[src/rtl/clk_div_checker.sv]
// clk_div_checker: monitors the /2, /4, /8 clock divider outputs in the source clock domain.
// For each channel it measures the period in source-clock cycles. It checks that period
// against the expected ratio and reports per-channel lock and sticky error status.
//
// Ports
//   clk         source clock (also drives the divider)
//   rst         asynchronous active-low reset
//   clk2_in     divider /2 output
//   clk4_in     divider /4 output
//   clk8_in     divider /8 output
//   err_clr     synchronous pulse, clears the sticky error bits
//   sel         period_out source: 0=ch2, 1=ch4, 2=ch8, 3=zero
//   lock        per-channel lock  {ch8, ch4, ch2}
//   err         per-channel sticky error, same bit order as lock
//   period_out  last measured period of the selected channel
//   phase_err   sticky ch2/ch4/ch8 phase-alignment error
//
// Optional feature: define CLK_DIV_PHASE_CHECK_EN to build the phase checker.
// When it is not defined, phase_err is tied to 0.

// One measurement channel. EXP is the expected period in clk cycles.
module clk_div_ch #(
  parameter int WIDTH      = 8,
  parameter int LOCK_COUNT = 4,
  parameter int EXP        = 2
) (
  input  logic             clk,
  input  logic             rst,
  input  logic             clk_in,
  input  logic             err_clr,
  output logic             rise_o,
  output logic             lock_o,
  output logic             err_o,
  output logic [WIDTH-1:0] meas_o
);
  typedef enum logic [1:0] {IDLE, ACQ, LOCKED} st_e;

  localparam logic [WIDTH:0] EXP_V = (WIDTH+1)'(EXP);
  localparam logic [WIDTH:0] TMO_V = (WIDTH+1)'(2*EXP);
  localparam logic [3:0]     LC_V  = 4'(LOCK_COUNT);

  logic             s_q, s_d, p_q, p_d;
  logic [WIDTH-1:0] cnt_q, cnt_d, meas_q, meas_d;
  st_e              st_q, st_d;
  logic [3:0]       gcnt_q, gcnt_d;
  logic             err_q, err_d;

  logic             rise, err_set;
  logic [WIDTH:0]   cnt_p1;   // one extra bit so saturation is visible
  logic [WIDTH-1:0] cnt_sat;

  always_comb begin
    s_d     = clk_in;
    p_d     = s_q;
    rise    = s_q & ~p_q;
    cnt_p1  = {1'b0, cnt_q} + 1'b1;
    cnt_sat = cnt_p1[WIDTH] ? '1 : cnt_p1[WIDTH-1:0];
    cnt_d   = cnt_sat;
    meas_d  = meas_q;
    st_d    = st_q;
    gcnt_d  = gcnt_q;
    err_set = 1'b0;
    if (rise) begin
      // cnt+1 at the rise is the rise-to-rise distance
      meas_d = cnt_sat;
      cnt_d  = '0;
      case (st_q)
        IDLE: begin
          // first edge only starts the measurement window
          st_d   = ACQ;
          gcnt_d = '0;
        end
        ACQ: begin
          if (cnt_p1 == EXP_V) begin
            gcnt_d = gcnt_q + 4'd1;
            if (gcnt_d == LC_V) st_d = LOCKED;
          end else begin
            err_set = 1'b1;
            gcnt_d  = '0;
          end
        end
        LOCKED: begin
          if (cnt_p1 != EXP_V) begin
            err_set = 1'b1;
            gcnt_d  = '0;
            st_d    = ACQ;
          end
        end
        default: st_d = IDLE;
      endcase
    end else if (st_q != IDLE && cnt_p1 == TMO_V) begin
      // stalled input: fires once, since cnt moves past the threshold
      err_set = 1'b1;
      gcnt_d  = '0;
      st_d    = IDLE;
    end
    // the error set wins over the clear
    err_d = (err_q & ~err_clr) | err_set;
  end

  always_ff @(posedge clk or negedge rst) begin
    if (!rst) begin
      s_q    <= 1'b0;
      p_q    <= 1'b0;
      cnt_q  <= '0;
      meas_q <= '0;
      st_q   <= IDLE;
      gcnt_q <= '0;
      err_q  <= 1'b0;
    end else begin
      s_q    <= s_d;
      p_q    <= p_d;
      cnt_q  <= cnt_d;
      meas_q <= meas_d;
      st_q   <= st_d;
      gcnt_q <= gcnt_d;
      err_q  <= err_d;
    end
  end

  assign rise_o = rise;
  assign lock_o = (st_q == LOCKED);
  assign err_o  = err_q;
  assign meas_o = meas_q;
endmodule


[config.mk]
export PLATFORM = ihp-sg13g2
export DESIGN_NAME = clk_div_ch
export DESIGN_NICKNAME = d
export VERILOG_FILES = /design/src/rtl/clk_div_checker.sv
export SDC_FILE = /design/constraint.sdc
export NUM_CORES = 1
export LEC_CHECK = 0
export ABC_AREA = 1
export ABC_CLOCK_PERIOD_IN_PS = 1500
export BUFFER_PORTS_ARGS = -buffer_cell sg13g2_buf_2
export CAP_MARGIN = 10
export CORE_MARGIN = 22
export CORE_UTILIZATION = 40
export DETAILED_ROUTE_END_ITERATION = 6
export GPL_ROUTABILITY_DRIVEN = 0
export PLACE_DENSITY = 0.63
export SLEW_MARGIN = 20
export SYNTH_ARGS = -nofsm -noshare
export SYNTH_HDL_FRONTEND = slang
export SYNTH_SLANG_ARGS = --single-unit
[constraint.sdc]
create_clock -name clk -period 1.5 [get_ports clk]
set_input_delay 0.075 -clock clk [delete_from_list [all_inputs] [get_ports clk]]
set_output_delay 0.075 -clock clk [all_outputs]
set_load 0.03 [all_outputs]
Yosys cells after proc, flatten, opt, wreduce, memory -nomap -nowiden
Index checks and enable logic that the tools add are counted.
{"block": "word_totals", "out_inout_bits": 11, "regBits": 25, "input_bits": 4, "word_cells": 48}
{"block": "op_classes", "eq_ne": 10, "n_reduce_logical": 6, "bitwise_logic": 5, "n_addsub": 2, "mux": 18}
{"operator": "2-to-1 mux 4 bit", "count": 4}
{"operator": "2-to-1 mux 8 bit", "count": 2}
{"operator": "case mux 4 bit (3 select lines)", "count": 1}
{"operator": "2-to-1 mux 2 bit", "count": 5}
{"operator": "adder 8 x 1 -> 9 bit, second input constant", "count": 1}
{"operator": "== test 9 x 2 -> 1 bit, second input constant", "count": 1}
{"operator": "== test 9 x 3 -> 1 bit, second input constant", "count": 1}
{"operator": "inequality test 9 x 2 -> 1 bit, second input constant", "count": 1}
{"operator": "inequality test 3 bit, second input constant", "count": 2}
{"operator": "case mux 2 bit (3 select lines)", "count": 1}
{"operator": "adder 4 x 1 -> 4 bit, second input constant", "count": 1}
{"operator": "== test 4 x 3 -> 1 bit, second input constant", "count": 1}
{"operator": "2-to-1 mux 1 bit", "count": 4}
{"operator": "inequality test 4 x 1 -> 1 bit, second input constant", "count": 1}
{"operator": "AND reduction 4 bit", "count": 1}
{"operator": "nonzero test 2 bit", "count": 2}
{"operator": "inequality test 3 x 2 -> 1 bit, second input constant", "count": 1}
{"operator": "AND reduction 3 bit", "count": 1}
{"operator": "bitwise AND 1 bit", "count": 2}
{"operator": "== test 2 x 1 -> 1 bit, second input constant", "count": 1}
{"operator": "== test 2 bit, second input constant", "count": 1}
{"operator": "zero test 2 bit", "count": 1}
{"operator": "NOT 1 bit", "count": 2}
{"operator": "case mux 1 bit (2 select lines)", "count": 1}
{"operator": "2 further kinds", "count": 2}

Longest topological paths before layout
{"block": "logic_depth", "ltp_word": 6, "ltp_mapped": 12, "depth_no_buf": 12}

Worst setup path after synthesis
No wires, ideal clock.
{"block": "synth_timing", "path_kind": "reg-to-reg", "startpoint": "register cnt_q[0]", "endpoint": "register gcnt_q[1]", "arrival_ns": 1.085, "setup_time_ns": 0.119, "n_path_buf": 1, "t_required_ns": 1.381, "slack_ns": 0.297, "period_less_slack_ns": 1.203, "stages_incl_launch_ff": 12, "path_cell_list": "dfrbpq_1 > nand3_1 > nor3_2 > nand4_1 > buf_4 > nand2_2 > nand3_1 > nor2_2 > nor2_2 > nand2_2 > nand2_1 > nand2_1"}
{"block": "synth_between", "elab_chain_len": 5, "elab_cells_between_ends": 11, "cone_classes": "add/sub (1); eq/ne (4); mux (3); reduce/logical (3)"}
{"element": "start, declared", "line": "43", "text": "logic [WIDTH-1:0] cnt_q, cnt_d, meas_q, meas_d;"}
{"element": "start signal, assigned", "line": "113", "text": "cnt_q <= cnt_d;"}
{"element": "adder 8 x 1 -> 9 bit *", "line": "56", "text": "cnt_p1 = {1'b0, cnt_q} + 1'b1;"}
{"element": "== test 9 x 2 -> 1 bit or == test 9 x 3 -> 1 bit (tied branches)", "line": "74, 91"}
{"element": "2-to-1 mux 4 bit or logical AND 1 bit (tied branches)", "line": "74, 91"}
{"element": "case mux 4 bit (3 select lines) or nonzero test 2 bit (tied branches)"}
{"element": "2-to-1 mux 4 bit or AND reduction 3 bit (tied branches)"}
{"element": "end signal, assigned", "line": "116", "text": "gcnt_q <= gcnt_d;"}
{"element": "end, declared", "line": "45", "text": "logic [3:0] gcnt_q, gcnt_d;"}
Mark *: on every way between the ends. The rest lies on a longest branch, timed or not.
A chain may end at the register's enable or synchronous reset.

Worst setup path after layout
{"block": "layout_timing", "startpoint": "register cnt_q[0]", "endpoint": "register gcnt_q[2]"}
The elaborated chain is that of the path after synthesis.

==> flow_results.org <==
** Status
- The run finished with clean final reports.

** STA
- Actual slew at the worst max-slew pin :: 0.2517 ns
- Final critical-path share of the clock period :: 91.43%
- Setup repair after global routing left no endpoint under its margin.
- Shortest clock period the worst path allows after layout :: 1.371 ns
- Fin. max-slew vios :: 0
- Summed over all failing endpoints, the final setup total negative slack is 0 ns.
- After layout, the worst setup slack is 0.1285 ns.
- Setup violation total in the final timing report :: 0
- Setup clock skew after layout :: 0.002896 ns
- The final hold violation count was 0.
- Measured against its own limit, the worst slew margin works out to 89.96%.
- Max-fanout violation count :: 0
- Max frequency :: 0.7291 GHz

** Finish
- Core occupancy in the finished layout :: 46.71%
- ANT cells :: 0
- Highest-count cells in the layout ignoring fill and taps :: sg13g2_dfrbpq_1 (25), sg13g2_nand2_1 (21), sg13g2_nor2_1 (15)
- Share of final-layout standard cells stronger than drive strength 1 :: 18.18%
- Compared with the post-synthesis result, the final layout area differs by 13.55%.
- Layout Cells excl Fill :: 165
- In the final design database the tool counted 168 nets.
- Most frequent standard cell in the layout excluding fill and tap cells :: sg13g2_dfrbpq_1

** Synthesis
- Total nets after synthesis :: 137
- Fraction of synthesized area in multiplexers :: 0.8361%
- After Yosys synthesis, XOR and XNOR cells account for 2.007% of the synthesized area.
- Count of state elements after synthesis :: 25
- Proportion of synthesized chip area in sequential cells :: 56.44%
- In this run the cell area of the synthesized design comes to 2170 sq um.
- A synthesized cell averages 16.32 sq um.
- After synthesis, the netlist uses 24 different library cells.
- Summing the areas of all and, or, nand and nor instances in the mapped netlist gives 28.85% of the synthesized area.
- Summing the areas of all compound-gate instances in the mapped netlist gives 7.441% of the synthesized area.
- After synthesis, the largest family of logic cells by area is simple AND/OR/NAND/NOR gates.
- Synthesized instance count :: 133
- For this run, the number of Yosys warnings is 1.
- The most used flip-flop cell after synthesis is sg13g2_dfrbpq_1.

** Clock network
- TritonCTS built the clock tree.
- Number of buffers created by CTS :: 5
- For this design, the sink count on the clock tree is 25.
- H-tree levels :: 2
- After clock tree synthesis, the clock-pin slew on the worst setup and hold paths is 0.05 ns.
- Worst skew pair latency :: 0.19 ns
- In this run the clock root is driven by a sg13g2_buf_4.
- Maximum count of clock buffers along a single path :: 2

** Setup path
- Type of destination of the critical path :: register
- The setup path with the least slack is of type register to register.
- Worst Setup Start Kind :: register
- Max FO, Critical Path :: 5
- Arr. time, crit path :: 1.45 ns
- Data on the critical path is required at its endpoint by 1.58 ns.

** Power
- Leakage power figure :: 186.9 nW
- Power comes to 1.506 mW.
- IR analysis of the VDD net gives a maximum drop of 5.258 mV.
- In this run the power density over the cells is 611.2 nW/um^2.

** Placement
- Cell Count Post-Placement :: 152
- Buffers placed on the I/O ports in this run total 14.
- OpenSTA, run right after detailed placement, puts the worst setup slack at 0.1307 ns.
- The wire-length estimate of the detail-placed layout is 2667 um.

** Job
- Number of max-capacitance violations reported :: 0

** Routing
- Routed wire length on Metal3 :: 1491 um
- Once detail routing completed, the nets flagged for antenna violations numbered 0.
- Number of design-rule violations left by the first detailed-router iteration :: 39
- Via count normalized by instance count :: 5.509
- Pre-Repair DR Iteration Count :: 4
- For this block, wires on Metal2 add up to 1833 um.
- For this block, the via count after detailed routing is 909.
- Average detailed-routed wire length per instance :: 20.54 um
- Detailed Route WL :: 3389 um
- Wire segments on Metal4 add up to 63 um in the final route.
- Post-detailed-route DRC marker count :: 0

** GRT
- The via count of the first global-routing pass came to 939.
- Entering global routing, the biggest net connects 9 pins.
- After global routing the overflow that remains totals 0.
- Number of antenna violations at the first check in global routing :: 0
- Global routing used 3.686% of the available tracks across all layers.
- The first global-routing pass estimated 5522 um of wire.

** Die
- The die is 117.7 um tall.
- Horizontal die dimension :: 117.7 um
- The die covers 13,840 sq um.
- The core region is 5274 sq um.
- Starting utilization of the core area :: 41.14%
- Number of top-level pins :: 15
- FP Rows :: 19
- The flow inserted 0 tap cells.

** Worst hold path
- Hold crit path type :: input port to register
[final cells by class]
cell class / count / area, sq um
fill: 313 / 2811
sequential: 25 / 1225
multi-input combinational: 93 / 852.8
timing repair buffer: 27 / 230.4
clock buffer: 5 / 72.58
inverter: 12 / 67.13
clock inverter: 3 / 16.33
[layer usage]
layer   up-vias  part of all wire, %  global-route usage [%]
Metal5        -                    0                       0
Metal4        0                  1.9                       0
Metal3       17                   44                   6.098
Metal2      375                   54                   8.997
Metal1      517                    -                       -
[per-stage QoR]
step,hold WS [ns],instance area (sq um)
floorplan,0.1072,2170
global placement,0.1669,2326
detailed placement,0.1679,2326
CTS,0.09537,2431
global route,0.1046,2464
finish,0.09618,2464
[worst paths after layout]
kind,startpoint,end,cells past startpoint,slack [ns]
worst max-delay path,cnt_q[0]$_DFF_PN0_,gcnt_q[2]$_DFFE_PN0P_,10,0.13
worst min-delay path,err_clr,err_o$_DFF_PN0_,3,0.1
worst max register to register,cnt_q[0]$_DFF_PN0_,gcnt_q[2]$_DFFE_PN0P_,10,0.13
worst min register to register,p_d$_DFF_PN0_,p_q$_DFF_PN0_,0,0.22
max in group asynchronous,rst,meas_o[4]$_DFFE_PN0P_,2,1.08
min in group asynchronous,rst,gcnt_q[3]$_DFFE_PN0P_,1,0.12
[synthesized netlist by cell type (3+ instances only)]
| cell | n | area share [%] |
|---|---|---|
| sg13g2_a21oi_1 | 12 | 5.0 |
| sg13g2_o21ai_1 | 3 | 1.3 |
| sg13g2_nand2_1 | 21 | 7.0 |
| sg13g2_nand2_2 | 3 | 1.5 |
| sg13g2_nand3_1 | 11 | 4.6 |
| sg13g2_nand2b_1 | 4 | 1.7 |
| sg13g2_inv_1 | 11 | 2.8 |
| sg13g2_nor2b_1 | 4 | 1.7 |
| sg13g2_nor2_1 | 15 | 5.0 |
| sg13g2_dfrbpq_1 | 25 | 56 |
[worst max-delay path, cell delays in order (launching register included)]
cell	delay, ns
sg13g2_dfrbpq_1	0.24
sg13g2_nand3_1	0.17
sg13g2_nor3_2	0.12
sg13g2_nand4_1	0.15
sg13g2_nand2_2	0.08
sg13g2_nand3_1	0.17
sg13g2_nor2_2	0.11
sg13g2_nor2_2	0.08
sg13g2_nand2_2	0.06
sg13g2_nand2_1	0.06
sg13g2_nand2_1	0.04
[sequential cells by signal, summed over array words and instances (netlist names)]
name	cells
st_q	2
p_d	1
gcnt_q	4
meas_o	8
cnt_q	8
err_o	1
p_q	1
[kinds of logic after synthesis]
logic type | count (synthesis)
muxes | 1
DFF | 25
buffers and inverters | 15
xor gates and xnor gates | 3
and+or+nand+nor | 72
AOI/OAI and AO/OA | 17
[what timing repair did]
| item | in CTS | in global routing |
|---|---|---|
| setup buffers | 0 | 4 |
| resized for setup | 0 | 1 |
| endpoints found under the setup margin | 0 | 5 |
| hold endpoints to repair | 1 | 0 |
| hold buffers | 1 | 0 |
[power breakdown]
group	switching (mW)	total (mW)	internal (mW)
Combinational	0.127	0.208	0.0809
Sequential	0.0337	1.03	0.995
Clock	0.140	0.269	0.129
Note: power is estimated with default switching activity, not from simulation.
